[config.mk]
export PLATFORM = asap7
export DESIGN_NAME = admm_scheduler
export DESIGN_NICKNAME = d
export VERILOG_FILES = /design/src/rtl/admm_scheduler.sv
export SDC_FILE = /design/constraint.sdc
export NUM_CORES = 1
export LEC_CHECK = 0
export BUFFER_PORTS_ARGS = -buffer_cell BUFx2_ASAP7_75t_R
export CAP_MARGIN = 25
export CORE_ASPECT_RATIO = 1.25
export CORE_MARGIN = 2
export CORE_UTILIZATION = 30
export CORNER = BC
export CTS_CLUSTER_DIAMETER = 5
export DETAILED_ROUTE_END_ITERATION = 10
export SLEW_MARGIN = 20
export SYNTH_ARGS = -nofsm -noshare
export SYNTH_HDL_FRONTEND = slang
export SYNTH_SLANG_ARGS = --single-unit
[constraint.sdc]
# times in ps, capacitances in fF
create_clock -name clk -period 840 [get_ports clk]
set_clock_uncertainty 15 [all_clocks]
set_input_delay 168 -clock clk [delete_from_list [all_inputs] [get_ports clk]]
set_output_delay 168 -clock clk [all_outputs]
set_load 5 [all_outputs]
[src/rtl/admm_scheduler.sv]
// admm_scheduler: sequences the primal, slack and dual update stages of an ADMM solve.
// Each stage runs a four-phase handshake (start high until done high, start low until done
// low). After the dual stage, one check cycle bumps the iteration count and decides whether
// to stop (both residuals within tolerance, or the iteration limit reached) or loop again.
// A stage that fails to answer a handshake phase within STAGE_TIMEOUT cycles aborts the solve.
//
// Ports:
//   clk, rst                         clock, synchronous active-high reset
//   start                            level solve request, held until done
//   active_horizon, max_iter, tol    solve parameters, latched when the solve starts
//   primal/slack/dual_start, _done   per-stage handshakes
//   pri_res_u, pri_res_x             residuals from the dual stage
//   horizon_out                      latched horizon driven to all stages
//   busy, done, converged, error     solve status
//   iter_count                       completed iterations
module admm_scheduler #(
   parameter int unsigned DATA_WIDTH    = 64,
   parameter int unsigned ITER_WIDTH    = 16,
   parameter int unsigned STAGE_TIMEOUT = 65535
) (
   input  logic                  clk,
   input  logic                  rst,
   input  logic                  start,
   input  logic [31:0]           active_horizon,
   input  logic [ITER_WIDTH-1:0] max_iter,
   input  logic [DATA_WIDTH-1:0] tol,
   output logic                  primal_start,
   input  logic                  primal_done,
   output logic                  slack_start,
   input  logic                  slack_done,
   output logic                  dual_start,
   input  logic                  dual_done,
   input  logic [DATA_WIDTH-1:0] pri_res_u,
   input  logic [DATA_WIDTH-1:0] pri_res_x,
   output logic [31:0]           horizon_out,
   output logic                  busy,
   output logic                  done,
   output logic                  converged,
   output logic                  error,
   output logic [ITER_WIDTH-1:0] iter_count
);

   localparam int unsigned TimerWidth = $clog2(STAGE_TIMEOUT + 1);

   typedef enum logic [3:0] {
      StIdle, StPrimalAssert, StPrimalRelease, StSlackAssert, StSlackRelease,
      StDualAssert, StDualRelease, StCheck, StFinish, StFail
   } state_e;

   state_e                  state_q, state_d;
   logic [TimerWidth-1:0]   timer_q;
   logic [31:0]             horizon_q, horizon_d;
   logic [ITER_WIDTH-1:0]   max_iter_q, max_iter_d;
   logic [DATA_WIDTH-1:0]   tol_q, tol_d;
   logic [ITER_WIDTH-1:0]   iter_q, iter_d;
   logic                    conv_q, conv_d;
   logic                    err_q, err_d;
   logic                    res_ok_q, res_ok_d;
   logic                    in_stage;
   logic                    timeout;

   assign in_stage = (state_q == StPrimalAssert) || (state_q == StPrimalRelease) ||
                     (state_q == StSlackAssert)  || (state_q == StSlackRelease)  ||
                     (state_q == StDualAssert)   || (state_q == StDualRelease);
   // Timer holds the number of cycles already spent in the current phase.
   assign timeout  = (timer_q == TimerWidth'(STAGE_TIMEOUT - 1));

   always_comb begin
      state_d    = state_q;
      horizon_d  = horizon_q;
      max_iter_d = max_iter_q;
      tol_d      = tol_q;
      iter_d     = iter_q;
      conv_d     = conv_q;
      err_d      = err_q;
      res_ok_d   = res_ok_q;
      unique case (state_q)
         StIdle: begin
            if (start) begin
               horizon_d  = active_horizon;
               max_iter_d = max_iter;
               tol_d      = tol;
               iter_d     = '0;
               conv_d     = 1'b0;
               err_d      = 1'b0;
               state_d    = (max_iter == '0) ? StFinish : StPrimalAssert;
            end
         end
         StPrimalAssert: begin
            if (primal_done)  state_d = StPrimalRelease;
            else if (timeout) state_d = StFail;
         end
         StPrimalRelease: begin
            if (!primal_done) state_d = StSlackAssert;
            else if (timeout) state_d = StFail;
         end
         StSlackAssert: begin
            if (slack_done)   state_d = StSlackRelease;
            else if (timeout) state_d = StFail;
         end
         StSlackRelease: begin
            if (!slack_done)  state_d = StDualAssert;
            else if (timeout) state_d = StFail;
         end
         StDualAssert: begin
            if (dual_done) begin
               // Residuals are only guaranteed valid alongside the first dual_done.
               res_ok_d = (pri_res_u <= tol_q) && (pri_res_x <= tol_q);
               state_d  = StDualRelease;
            end else if (timeout) begin
               state_d = StFail;
            end
         end
         StDualRelease: begin
            if (!dual_done)   state_d = StCheck;
            else if (timeout) state_d = StFail;
         end
         StCheck: begin
            iter_d = iter_q + ITER_WIDTH'(1);
            if (res_ok_q) begin
               conv_d  = 1'b1;
               state_d = StFinish;
            end else if (iter_d == max_iter_q) begin
               state_d = StFinish;
            end else begin
               state_d = StPrimalAssert;
            end
         end
         StFinish, StFail: begin
            if (!start) state_d = StIdle;
         end
         default: state_d = StIdle;
      endcase
      if (state_d == StFail) err_d = 1'b1;
   end

   always_ff @(posedge clk) begin
      if (rst) begin
         state_q    <= StIdle;
         timer_q    <= '0;
         horizon_q  <= '0;
         max_iter_q <= '0;
         tol_q      <= '0;
         iter_q     <= '0;
         conv_q     <= 1'b0;
         err_q      <= 1'b0;
         res_ok_q   <= 1'b0;
      end else begin
         state_q    <= state_d;
         horizon_q  <= horizon_d;
         max_iter_q <= max_iter_d;
         tol_q      <= tol_d;
         iter_q     <= iter_d;
         conv_q     <= conv_d;
         err_q      <= err_d;
         res_ok_q   <= res_ok_d;
         if (state_d != state_q) timer_q <= '0;
         else if (in_stage)      timer_q <= timer_q + TimerWidth'(1);
      end
   end

   // Starts decode from distinct states, so at most one can be high.
   assign primal_start = (state_q == StPrimalAssert);
   assign slack_start  = (state_q == StSlackAssert);
   assign dual_start   = (state_q == StDualAssert);
   assign busy         = in_stage || (state_q == StCheck);
   assign done         = (state_q == StFinish) || (state_q == StFail);
   assign horizon_out  = horizon_q;
   assign converged    = conv_q;
   assign error        = err_q;
   assign iter_count   = iter_q;

endmodule
Yosys cells after proc, flatten, opt, wreduce, memory -nomap -nowiden
Cells that the tools add are included.

storage, ports and cells
  output and inout port bits = 55
  input port bits = 246
  memories kept = 0
  bits in writable memories = 0
  memory bits (read-only) = 0
  register bits after elaboration = 151
  bits in latches = 0
  logic and storage cells = 68

operators by class
  magnitude comparators = 2
  equal/unequal tests = 15
  reduce and logical (&&, ||, !) cells = 20
  shift-type cells = 0
  divide/modulo/power cells = 0
  bitwise logic cells = 0
  $mul = 0
  muxes and demuxes = 20
  $add $sub $neg = 2

operator list
  operator                                                          count
  64-bit <= comparator                                              2
  4-bit two-way mux                                                 12
  4-bit case mux with 9 select lines                                1
  16-bit by 1-bit adder with 16-bit output (second input constant)  2
  16-bit case mux with 2 select lines                               1
  16-bit == test                                                    1
  16-bit == test (second input constant)                            1
  4-bit by 3-bit == test with 1-bit output (second input constant)  4
  16-bit zero test                                                  1
  16-bit two-way mux                                                1
  4-bit == test (second input constant)                             3
  4-bit by 2-bit == test with 1-bit output (second input constant)  2
  2-bit AND reduction                                               4
  1-bit logical OR                                                  7
  2-bit nonzero test                                                3
  4-bit by 1-bit == test with 1-bit output (second input constant)  1
  4-bit zero test                                                   1
  1-bit two-way mux                                                 4
  2-bit != test (second input constant)                             2
  4-bit != test                                                     1
  2-bit OR reduction                                                2
  3-bit AND reduction                                               1
  1-bit case mux with 2 select lines                                1
  1-bit logical AND                                                 1

Longest topological paths before layout
Gate-level depths: netlist (run 1).

  depth in word-level cells = 8
  gate-level depth with buffers = 11
  depth with buffers taken out = 8

Worst setup path after synthesis (run 1)
OpenSTA, ideal clock, no wires.

  path kind = input-to-reg
  start point = input max_iter[12]
  end point = register timer_q[10]
  data required time = 814.9 ps
  setup time = 10.1 ps
  setup slack = 422.6 ps
  path buffers = 1
  arrival = 392.3 ps
  cell stages on the path = 8
  cell sequence = OR4x1 OR5x1 OR5x1 OA33x2 OA211x2 OA211x2 BUFx6f OA211x2

between the ends
  cells in the longest elaborated chain, start to end = 6

RTL lines
  element                             line  source
  start, declared                     25    input logic [ITER_WIDTH-1:0] max_iter,
  16-bit zero test                    86    state_d = (max_iter == '0) ? StFinish : StPrimalAssert;
  4-bit two-way mux                   86
  4-bit two-way mux                   79    if (start) begin
  4-bit case mux with 9 select lines  77    unique case (state_q)
  4-bit != test                       157   if (state_d != state_q) timer_q <= '0;
  2-bit OR reduction (no line)        -
  end signal, assigned                158   else if (in_stage) timer_q <= timer_q + TimerWidth'(1);
  end, declared                       51    logic [TimerWidth-1:0] timer_q;

Every way passes these cells.
A chain may end at the register's enable or synchronous reset.

Final worst setup path (run 1)
  start point = register state_q[1]
  end point = output slack_start

between the ends
  cells in the longest elaborated chain, start to end = 1

RTL lines
  element                                   line  source
  start, declared                           50    state_e state_q, state_d;
  start signal, assigned                    139   state_q <= StIdle;
  start signal, assigned                    149   state_q <= state_d;
  4-bit by 2-bit == test with 1-bit output  164   assign slack_start = (state_q == StSlackAssert);
  end, declared                             29    output logic slack_start,

Every way passes these cells.

==> results of run 1 <==
-- worst min-delay path by stage --
stage,slack [ps],from,endpoint
final,34,error$_SDFFE_PP0P_,error$_SDFFE_PP0P_
after global routing,36,error$_SDFFE_PP0P_,error$_SDFFE_PP0P_
after CTS,34,error$_SDFFE_PP0P_,error$_SDFFE_PP0P_
after detailed placement,34,error$_SDFFE_PP0P_,error$_SDFFE_PP0P_
after global placement,33,error$_SDFFE_PP0P_,error$_SDFFE_PP0P_
after floorplan,34,iter_count[15]$_SDFFE_PP0P_,iter_count[15]$_SDFFE_PP0P_
-- layer usage --
| metal | up-vias | GRT usage | wire length (microns) |
|---|---|---|---|
| M1 | 4502 | - | - |
| M2 | 6186 | 0.146 | 1510 |
| M3 | 671 | 0.133 | 1840 |
| M4 | 181 | 0.0440 | 518 |
| M5 | 2 | 0.0313 | 252 |
| M6 | 0 | 0 | 0 |
| M7 | - | 0 | 0 |
-- power breakdown --
part / total (mW) / internal, mW / switching (mW)
registers: 0.356 / 0.316 / 0.0399
logic: 0.298 / 0.173 / 0.124
clock network: 0.351 / 0.206 / 0.144
total: 1.00 / 0.695 / 0.309
-- worst reg2reg max path: cells and delay by family (launching register included) --
family                    cells  stage delay, ps
DFF                           1              54
AOI/OAI and AO/OA             2              76
and+or+nand+nor               5             210
xor gates and xnor gates      1              19
-- state kept, by name, summed over array words and instances (netlist names) --
name,count
max_iter_q,16
iter_count,16
horizon_out,32
timer_q,16
res_ok_q,1
converged,1
error,1
tol_q,64
state_q,4
-- synthesized netlist by cell type (2+ instances only) --
master / instances / area [sq um]
NOR2x1: 27 / 2.36
AOI221x1: 2 / 0.408
OR5x1: 12 / 1.40
AND2x2: 47 / 4.11
AND4x1: 14 / 1.43
INVx1: 75 / 3.28
AND5x1: 5 / 0.583
XOR2x2: 84 / 13.5
OR2x2: 48 / 4.20
NAND2x1: 96 / 8.40
AND3x1: 22 / 1.92
OR3x1: 29 / 2.54
XNOR2x2: 28 / 4.49
BUFx6f: 2 / 0.292
AO21x1: 39 / 3.41
OA21x2: 16 / 1.63
OR4x1: 25 / 2.55
NOR3x1: 3 / 0.481
AO221x1: 18 / 2.62
DFFHQNx1: 151 / 44.0
AOI211x1: 4 / 0.700
XNOR2x1: 2 / 0.350
OA211x2: 167 / 19.5
AO32x1: 6 / 0.700
AOI21x1: 13 / 1.52
BUFx3: 2 / 0.175
OAI21x1: 14 / 1.63
BUFx2: 63 / 4.59
AOI22x1: 16 / 2.33
NAND3x1: 3 / 0.481
OA22x2: 5 / 0.729
AO22x1: 30 / 3.94
MAJx2: 26 / 3.41
-- metrics by stage --
step / util / hold WS, ps / cells
finish: 0.368 / 34.4 / 1547
global route: 0.368 / 35.8 / 1547
CTS: 0.368 / 34.4 / 1547
detailed placement: 0.351 / 34.1 / 1515
global placement: 0.351 / 33.0 / 1515
floorplan: - / 33.7 / 1099
-- logic make-up (layout without fill, tap and decap cells) --
logic type,count (synthesis),count (layout),synth area share
buffers and inverters,142,410,0.0578
flip-flops,151,151,0.305
XOR/XNOR,114,114,0.127
AO/OA/AOI/OAI,333,333,0.274
adder cells (fa/ha/maj),26,26,0.0236
AND/OR/NAND/NOR,333,333,0.213
-- cell type report --
type	instances	area [sq um]	share of cell area
Timing Repair Buffer	303	22.2	0.127
Sequential cell	151	44.0	0.252
Tap cell	180	5.25	0.0300
Multi-Input combinational cell	806	92.0	0.527
Clock buffer	20	5.73	0.0328
Clock inverter	12	2.13	0.0122
Inverter	75	3.30	0.0189
==> run summary, run 1 <==
Routability cong. - 0.569
Final period util - 0.489
Nets@finish - 1600
RSZ-0062 raised after global routing - false
Gr usage total - 0.0718
Critical Path Most Common Cell - AND2x2
WP data required - 657 ps
Htree depth - 4
Worst r2r dst - timer_q[9]$_SDFFE_PP0P_
Max-slew headroom - 0.372
Post-route DRC - 0
Worst Setup SP - state_q[1]$_SDFF_PP0_
R2r setup slk - 461 ps
DR vias/cell - 7.46
Via count - 11.5k
Vias in the first global route - 10.8k
R2R Path Start - iter_count[0]$_SDFFE_PP0P_
Final slew viol count - 0
IO Pins - 301
Status - finished clean
WP buf/inv - 2
Startpoint types - flop
Number of cells on the worst reg-to-reg path - 8
Mapped Area - 144 sq um
CP delay by family, top - flip-flops
Most common cell after layout, fill and taps aside - BUFx2
Inserted Clock Buffers - 17
DR iter-0 viols - 283
Overall power - 1.00 mW
Most frequent cells in the layout - BUFx2 (301), OA211x2 (167), DFFHQNx1 (151)
Worst Setup End Kind - output pin
Largest net degree at the start of global routing - 115
Peak Freq - 2430 MHz
Fin Setup TNS - 0 ps
Max Cap Viol - 0
Antenna Nets Post-Route - 0
Max VDD drop - 2.08 mV
Core area - 475 sq um
Post-route cell area - 175 sq um
Grt ovf - 0
Pre-Repair DR Iteration Count - 4
Worst Path Arrival - 228 ps
Synth-to-Final Area Change - 21.0%
Die X - 23.6 microns
Leak pwr - 113 nW
Syn Area/Cell - 0.131 sq um
Layout fillers - 2323
Synth warn - 1
Critical-path top delay cell - DFFHQNx1
Post_cts resized - 0
Worst hold path type - flop to flop
CTS root buf - BUFx8
Cell count after synthesis - 1099
Worst slew pin tran - 201 ps
Placed inst area - 167 sq um
Worst-path clk slew - 11 ps
# diodes - 0
Later-pin clock latency in the skew report - 62 ps
Cell Chain, Critical Path - INVx1 -> AND2x2 -> AND2x2 -> BUFx2
Sink Count - 151
Fin. Hold Viols - 0
First-pass GRT wire length - 6.11 mm
Die Y - 28.5 microns
Netlist cell types - 38
Worst setup margin - 429 ps
Initial core utilization - 0.304
Register area share after synthesis - 0.305
Synthesized flop and latch total - 151
Routed wire per std cell - 2.67 microns
Post-DP HPWL - 3.26 mm
Critical Path Max Stage Delay - 70 ps
Critical Path Sink - slack_start
# setup viols final - 0
Routed Wire Length - 4.12 mm
Share of cells above drive strength 1 - 0.557
Place WS - 396 ps
Critical path peak fanout - 13
P per Cell Area - 5740 nW/um^2
Hold Buf Count CTS - 0
Min Tclk post-route - 411 ps
Levels on crit path - 4
# port buffers - 300
Die ar. - 674 sq um
Mapped Nets - 1345
Hold path cells - 2
Primary FF master, synth - DFFHQNx1
Kind of critical path - flop to output pin
Setup Buffers After CTS - 0
Max clock buf depth - 2
Asr flop ratio synth - 0
CTS tree - done
Site Rows - 90
(Power assumes the default switching activity.)
==> run 2: changes to the inputs <==
--- a/config.mk
+++ b/config.mk
@@ -5,6 +5,7 @@
 export SDC_FILE = /design/constraint.sdc
 export NUM_CORES = 1
 export LEC_CHECK = 0
+export ABC_AREA = 1
 export BUFFER_PORTS_ARGS = -buffer_cell BUFx2_ASAP7_75t_R
 export CAP_MARGIN = 25
 export CORE_ASPECT_RATIO = 1.25
==> constraint.sdc (replaced) <==
# times in ps, capacitances in fF
create_clock -name clk -period 405 [get_ports clk]
set_clock_uncertainty 15 [all_clocks]
set_input_delay 81 -clock clk [delete_from_list [all_inputs] [get_ports clk]]
set_output_delay 81 -clock clk [all_outputs]
set_load 5 [all_outputs]
==> run 2 against run 1 <==
Against the previous run: clock power grew 120%; via count grew 8.0%; register-to-register slack lost 400 ps; largest cell class unchanged; first-iteration DRC count shrank 37%; flip-flop and latch count is the same; critical path type is now flop to flop; synthesized cell count grew 22%; utilization is essentially flat; combinational power grew 140%; count of clock-buffer cells in the layout grew 2; critical path depth grew 10; sequential share of layout area shrank 2.3 points.
==> run summary, run 2 <==
Status - finished clean
First-pass GRT wire length - 6.73 mm (+10%)
Most common library cells after synthesis - INVx1 (184), DFFHQNx1 (151), NOR2x1 (135)
Site Rows - 94 (+4.4%)
Share of the synthesized area in the top cell type - 0.276 (-0.0294)
Max-slew headroom - 0.280 (-0.0918)
Leak pwr - 119 nW (+4.7%)
Grt ovf - 0 (unchanged)
DR vias/cell - 6.89 (-7.7%)
Critical path peak fanout - 16 (+3)
Post-route cell area - 192 sq um (+9.8%)
Mapped Area - 160 sq um (+11%)
CTS root buf - BUFx8
CTS tree - done
Max FFs per register - 64 (unchanged)
Hold path cells - 2 (unchanged)
Most flop-heavy register - tol_q
Antenna Nets Post-Route - 0 (unchanged)
Area contributors post-synth - DFFHQNx1 (28%), OA21x2 (8.0%), NOR2x1 (7.4%), NAND2x1 (5.8%), AND2x2 (5.4%)
Die X - 24.6 microns (+4.3%)
# setup viols final - 0 (unchanged)
Synth-to-Final Area Change - 20.1%
Core area - 522 sq um (+9.9%)
Pre-Repair DR Iteration Count - 4 (unchanged)
Routed wire per std cell - 2.50 microns (-6.4%)
Sink Count - 151 (unchanged)
Post-synthesis adder-cell area fraction - 0.0181 (-0.00557)
Final period util - 0.860
Most common cell in the netlist - INVx1
Worst r2r dst - timer_q[14]$_SDFFE_PP0P_
Routability cong. - 0.559 (-1.7%)
Primary FF master, synth - DFFHQNx1
# diodes - 0 (unchanged)
Worst-path clk slew - 11 ps (about the same)
Post_cts resized - 0 (unchanged)
P per Cell Area - 11600 nW/um^2 (+100%)
Via count - 12.5k (+8.0%)
Inserted Clock Buffers - 17 (unchanged)
Die ar. - 734 sq um (+9.0%)
Cell count after synthesis - 1343 (+22%)
Max Cap Viol - 0 (unchanged)
Synthesized flop and latch total - 151 (unchanged)
R2R Path Start - iter_count[0]$_SDFFE_PP0P_
Max clock buf depth - 2 (unchanged)
Initial core utilization - 0.306 (+0.00207)
Die Y - 29.8 microns (+4.5%)
Later-pin clock latency in the skew report - 64 ps (+2 ps)
Mapped Nets - 1589 (+18%)
Compound-Gate Fraction of Synth Area - 0.276 (+0.00230)
Fin Setup TNS - 0 ps (unchanged)
Post-DP HPWL - 3.68 mm (+13%)
Max VDD drop - 4.73 mV (+130%)
Asr flop ratio synth - 0 (unchanged)
R2r setup slk - 57 ps (-405 ps)
Final slew viol count - 0 (unchanged)
Xor-xnor portion of the synthesized cell area - 0.0575 (-0.0694)
Largest family of logic cells by synthesized area - simple AND/OR/NAND/NOR gates
Worst slew pin tran - 230 ps (+29.4 ps)
Worst Hold Endpoint - res_ok_q$_SDFFE_PP0P_
Post-route DRC - 0 (unchanged)
Most frequent cells in the layout - BUFx2 (301), INVx1 (182), DFFHQNx1 (151)
# port buffers - 300 (unchanged)
Kind of critical path - flop to flop
Synth area leader - DFFHQNx1
Number of cells on the worst reg-to-reg path - 14 (+6)
Most common cell after layout, fill and taps aside - BUFx2
Hold Buf Count CTS - 0 (unchanged)
Fin. Hold Viols - 0 (unchanged)
Min Tclk post-route - 348 ps
Worst hold path type - input pin to flop
Worst Path Arrival - 387 ps (+159 ps)
Worst Setup End Kind - flop
Gr usage total - 0.0737 (+0.00195)
Vias in the first global route - 11.9k (+10%)
IO Pins - 301 (unchanged)
Synth warn - 1 (unchanged)
Nets@finish - 1856 (+16%)
Htree depth - 4 (unchanged)
Share of cells above drive strength 1 - 0.439 (-0.118)
Hold Crit Start - rst
Largest net degree at the start of global routing - 95 (-17%)
Setup Buffers After CTS - 0 (unchanged)
DR iter-0 viols - 177 (-37%)
WP data required - 444 ps (-213 ps)
Overall power - 2.22 mW (+120%)
Routed Wire Length - 4.52 mm (+9.6%)
RSZ-0062 raised after global routing - false
Peak Freq - 2870 MHz
Simple-gate area share of the yosys netlist - 0.290 (+0.0771)
Syn Area/Cell - 0.119 sq um (-9.4%)
Placed inst area - 183 sq um (+9.9%)
Startpoint types - flop
Netlist cell types - 39 (+2.6%)
Register area share after synthesis - 0.276 (-0.0294)
run 2: cell families (layout without fill, tap and decap cells):
logic type	after synthesis	after routing
DFF	151	151
AOI/OAI and AO/OA	391	391
buffers and inverters	250	530
adders and majority gates	22	22
and+or+nand+nor	472	472
xor gates and xnor gates	57	57
run 2: worst max-delay path by stage:
| stage | depth (start not counted) | slack [ps] | end | startpoint |
|---|---|---|---|---|
| after global placement | 14 | 61 | timer_q[4]$_SDFFE_PP0P_ | iter_count[0]$_SDFFE_PP0P_ |
| final | 14 | 57 | timer_q[14]$_SDFFE_PP0P_ | iter_count[0]$_SDFFE_PP0P_ |
| after detailed placement | 14 | 56 | timer_q[3]$_SDFFE_PP0P_ | iter_count[0]$_SDFFE_PP0P_ |
| after global routing | 14 | 40 | timer_q[0]$_SDFFE_PP0P_ | iter_count[0]$_SDFFE_PP0P_ |
| after CTS | 14 | 49 | timer_q[4]$_SDFFE_PP0P_ | iter_count[0]$_SDFFE_PP0P_ |
| after floorplan | 14 | 88 | timer_q[11]$_SDFFE_PP0P_ | iter_count[2]$_SDFFE_PP0P_ |
run 2: metrics by stage:
| stage | setup WS [ps] | utilization | cells | hold slack (ps) |
|---|---|---|---|---|
| 3_5_place_dp | 55.7 | 0.351 | 1779 | 29.6 |
| 2_1_floorplan | 87.9 | - | 1343 | 27.1 |
| 5_1_grt | 40.0 | 0.367 | 1811 | 12.0 |
| 6_report | 56.6 | 0.367 | 1811 | 14.9 |
| 3_3_place_gp | 60.7 | 0.351 | 1779 | 29.2 |
| 4_1_cts | 49.1 | 0.367 | 1811 | 7.54 |
run 2: layout make-up:
cell class | count | area [sq um]
Clock inverter | 10 | 2.00
Timing Repair Buffer | 309 | 22.9
Tap cell | 188 | 5.48
Fill cell | 2561 | 330
Multi-Input combinational cell | 942 | 102
Sequential cell | 151 | 44.0
Clock buffer | 22 | 6.49
Inverter | 189 | 8.40
run 2: metal layers:
layer,global-route usage,wire length [microns]
M7,0,0
M6,0,0
M5,0.0437,417
M4,0.0417,520
M3,0.135,1980
M2,0.145,1600
run 2: power breakdown:
part	internal, mW	total [mW]	switching [mW]
Sequential	0.656	0.734	0.0778
Combinational	0.341	0.707	0.366
Clock	0.481	0.784	0.303
Total	1.48	2.22	0.747
run 2: critical path, stage by stage, from the launching register on:
cell and delay, ps:
DFFHQNx1 64, NOR2x2 29, NAND2x2 25, NOR2x2 21, AND2x2 21, NOR2x1 10, XOR2x2 22, NAND3x1 14
INVx2 7, NAND2x1 9, OAI21x1 8, OAI21x1 14, XOR2x2 28, BUFx6f 27, NOR3x2 15
==> run 3: changes to the inputs <==
--- a/config.mk
+++ b/config.mk
@@ -10,10 +10,11 @@
 export CAP_MARGIN = 25
 export CORE_ASPECT_RATIO = 1.25
 export CORE_MARGIN = 2
-export CORE_UTILIZATION = 30
+export CORE_UTILIZATION = 50
 export CORNER = BC
 export CTS_CLUSTER_DIAMETER = 5
 export DETAILED_ROUTE_END_ITERATION = 10
+export PLACE_DENSITY = 0.79
 export SLEW_MARGIN = 20
 export SYNTH_ARGS = -nofsm -noshare
 export SYNTH_HDL_FRONTEND = slang
==> constraint.sdc (replaced) <==
# times in ps, capacitances in fF
create_clock -name clk -period 280 [get_ports clk]
set_clock_uncertainty 15 [all_clocks]
set_input_delay 56 -clock clk [delete_from_list [all_inputs] [get_ports clk]]
set_output_delay 56 -clock clk [all_outputs]
set_load 5 [all_outputs]
==> run 3 against run 2 <==
Against the previous run: the flow now finishes with violations (setup timing); non-clock buffer count grew 243; die area shrank 35%; global-route usage grew 3.2 points; critical path depth shrank 5; maximum frequency grew 16%; flip-flop and latch count is the same; routed wire length shrank 3.4%; worst setup slack lost 78 ps.
==> run summary, run 3 (synthesis results as in run 2) <==
Status - finished, violations left
Violated checks - setup timing
Layout fillers - 1512 (-41%)
Via count - 13.9k (+11%)
Die Y - 24.0 microns (-20%)
Share of cells above drive strength 1 - 0.520 (+0.0805)
Most frequent cells in the layout - BUFx2 (478), INVx1 (182), DFFHQNx1 (147)
Post-route DRC - 0 (unchanged)
Max VDD drop - 5.64 mV (+19%)
Sw power - 1.05 mW (+41%)
Worst slew pin tran - 122 ps (-108 ps)
Nets@finish - 2099 (+13%)
Htree depth - 4 (unchanged)
CTS tree - done
Most flop-heavy register - tol_q
Power share of the clock group - 0.280 (-0.072)
Post-DP HPWL - 3.36 mm (-8.8%)
Critical Path Most Common Cell - AND2x2
Critical-path top delay cell - DFFHQNx1
Later-pin clock latency in the skew report - 66 ps (+2 ps)
Worst Path Arrival - 342 ps (-45 ps)
Antenna Nets Post-Route - 0 (unchanged)
# setup viols final - 37 (+37)
WP data required - 320 ps (-123 ps)
Die X - 20.0 microns (-19%)
# port buffers - 300 (unchanged)
Kind of critical path - flop to flop
Comb pwr share - 0.373 (+0.055)
Peak Freq - 3320 MHz (+16%)
Routed M2 length - 1.45 mm (-9.3%)
Final period util - 1.08 (+0.216)
Placed inst area - 188 sq um (+2.6%)
Worst-path clk slew - 15 ps (+4 ps)
Critical Path Max Stage Delay - 41 ps (-24 ps)
# diodes - 0 (unchanged)
Initial core utilization - 0.509 (+0.203)
Max Cap Viol - 0 (unchanged)
Worst Setup End Kind - flop
Routed Wire Length - 4.37 mm (-3.4%)
Int Pwr - 2.00 mW (+35%)
Max FFs per register - 64 (unchanged)
CP delay by family, top - simple AND/OR/NAND/NOR gates
R2r setup slk - -21 ps (-78 ps)
Vias in the first global route - 13.0k (+9.7%)
First-pass GRT wire length - 6.62 mm (-1.7%)
Fin. Hold Viols - 0 (unchanged)
Worst hold path type - input pin to flop
DR iter-0 viols - 249 (+41%)
Sink Count - 151 (unchanged)
Startpoint types - flop
Gr usage total - 0.106 (+0.0324)
P per Cell Area - 14600 nW/um^2 (+25%)
Routed wl M3 - 2.10 mm (+6.1%)
Largest net degree at the start of global routing - 173 (+82%)
Max clock buf depth - 2 (unchanged)
Routed wl M4 - 478 microns (-8.1%)
Final slew viol count - 0 (unchanged)
Max-slew headroom - 0.618 (+0.337)
WP buf/inv - 4 (+2)
Routability cong. - 0.574 (+2.6%)
Post-route cell area - 210 sq um (+9.4%)
Grt ovf - 0 (unchanged)
RSZ-0062 raised after global routing - true
Most common cell after layout, fill and taps aside - BUFx2
Min Tclk post-route - 301 ps (-47.0 ps)
Inserted Clock Buffers - 17 (unchanged)
Synth-to-Final Area Change - 31.3%
Pre-Repair DR Iteration Count - 4 (unchanged)
Leak pwr - 135 nW (+14%)
Worst setup margin - -21.3 ps (-78.0 ps)
Routed wire per std cell - 2.17 microns (-13%)
Critical path peak fanout - 84 (+68)
Seq pwr share - 0.347 (+0.017)
Core area - 314 sq um (-40%)
Cell Chain, Critical Path - BUFx3 -> AND2x2 -> AND3x1 -> AND2x2 -> INVx3 -> BUFx24 -> BUFx16f -> NAND2x2 -> OA211x2
IO Pins - 301 (unchanged)
DR vias/cell - 6.89 (about the same)
Hold Worst Slack - 2.27 ps (-12.6 ps)
CTS root buf - BUFx4
Die ar. - 479 sq um (-35%)
Net Sw Frac - 0.345 (+0.00900)
Site Rows - 73 (-22%)
==> run 3: changes by cell type in the layout (fill, tap and decap cells not counted), moves of 2 or more <==
cell,before,now
BUFx16f,16,1
BUFx6f,5,11
NAND2x2,4,10
INVx3,3,6
INVx5,2,0
BUFx10,0,16
NAND2x1,106,100
DFFHQNx1,151,147
BUFx3,4,59
NOR2x1,135,133
NOR2x2,3,5
DFFHQNx2,0,4
BUFx2,301,478
BUFx12,0,2
==> run 3: repair_timing <==
item	4_1_cts	5_1_grt
setup buffers	2	6
pin swaps	6	17
cloned	0	1
hold buffers	169	8
setup endpoints to repair	17	85
gates resized for setup	3	14
hold endpoints to repair	114	8
==> run 3: layout make-up <==
type	count	area, sq um	share of cell area
Sequential cell	151	44.1	0.210
Tap cell	146	4.26	0.0203
Clock buffer	21	4.34	0.0207
Inverter	189	8.41	0.0401
Clock inverter	11	2.46	0.0117
Multi-Input combinational cell	942	103	0.492
Timing Repair Buffer	552	43.0	0.205
==> run 3: worst paths after layout <==
kind | startpoint | to | cells past startpoint
worst min-delay path | tol[30] | tol_q[30]$_SDFFE_PP0P_ | 4
worst min register to register | tol_q[14]$_SDFFE_PP0P_ | tol_q[14]$_SDFFE_PP0P_ | 1
worst max register to register | state_q[3]$_SDFF_PP0_ | tol_q[52]$_SDFFE_PP0P_ | 9
worst max-delay path | state_q[3]$_SDFF_PP0_ | tol_q[52]$_SDFFE_PP0P_ | 9
==> run 3: stage by stage <==
step	power [mW]	TNS [ps]	cells	setup WS (ps)	util
floorplan	1.92	-408	1343	-31.7	-
global placement	2.13	-227	1795	-15.1	0.599
detailed placement	2.14	-281	1795	-18.4	0.599
CTS	3.04	-317	1997	-20.1	0.661
global route	3.14	-554	2012	-29.5	0.668
finish	3.05	-442	2012	-21.3	0.668
==> run 3: worst register-to-register path, stage by stage (launching register included) <==
cell	delay [ps]
DFFHQNx1	41
BUFx3	16
AND2x2	21
AND3x1	26
AND2x2	21
INVx3	8
BUFx24	24
BUFx16f	44
NAND2x2	54
OA211x2	22
==> run 3: routing by layer <==
metal / part of all wire / GRT usage / up-vias
M7: 0 / 0 / -
M6: 0 / 0 / 0
M5: 0.077 / 0.0557 / 2
M4: 0.11 / 0.0353 / 228
M3: 0.48 / 0.214 / 875
M2: 0.33 / 0.213 / 7264
M1: - / - / 5485
==> run 3: power groups by stage <==
stage	registers (mW)	clock network [mW]	logic, mW
floorplan	1.05	0	0.863
CTS	1.06	0.862	1.12
global placement	1.08	0	1.05
finish	1.06	0.854	1.14
global route	1.07	0.887	1.18
detailed placement	1.08	0	1.06
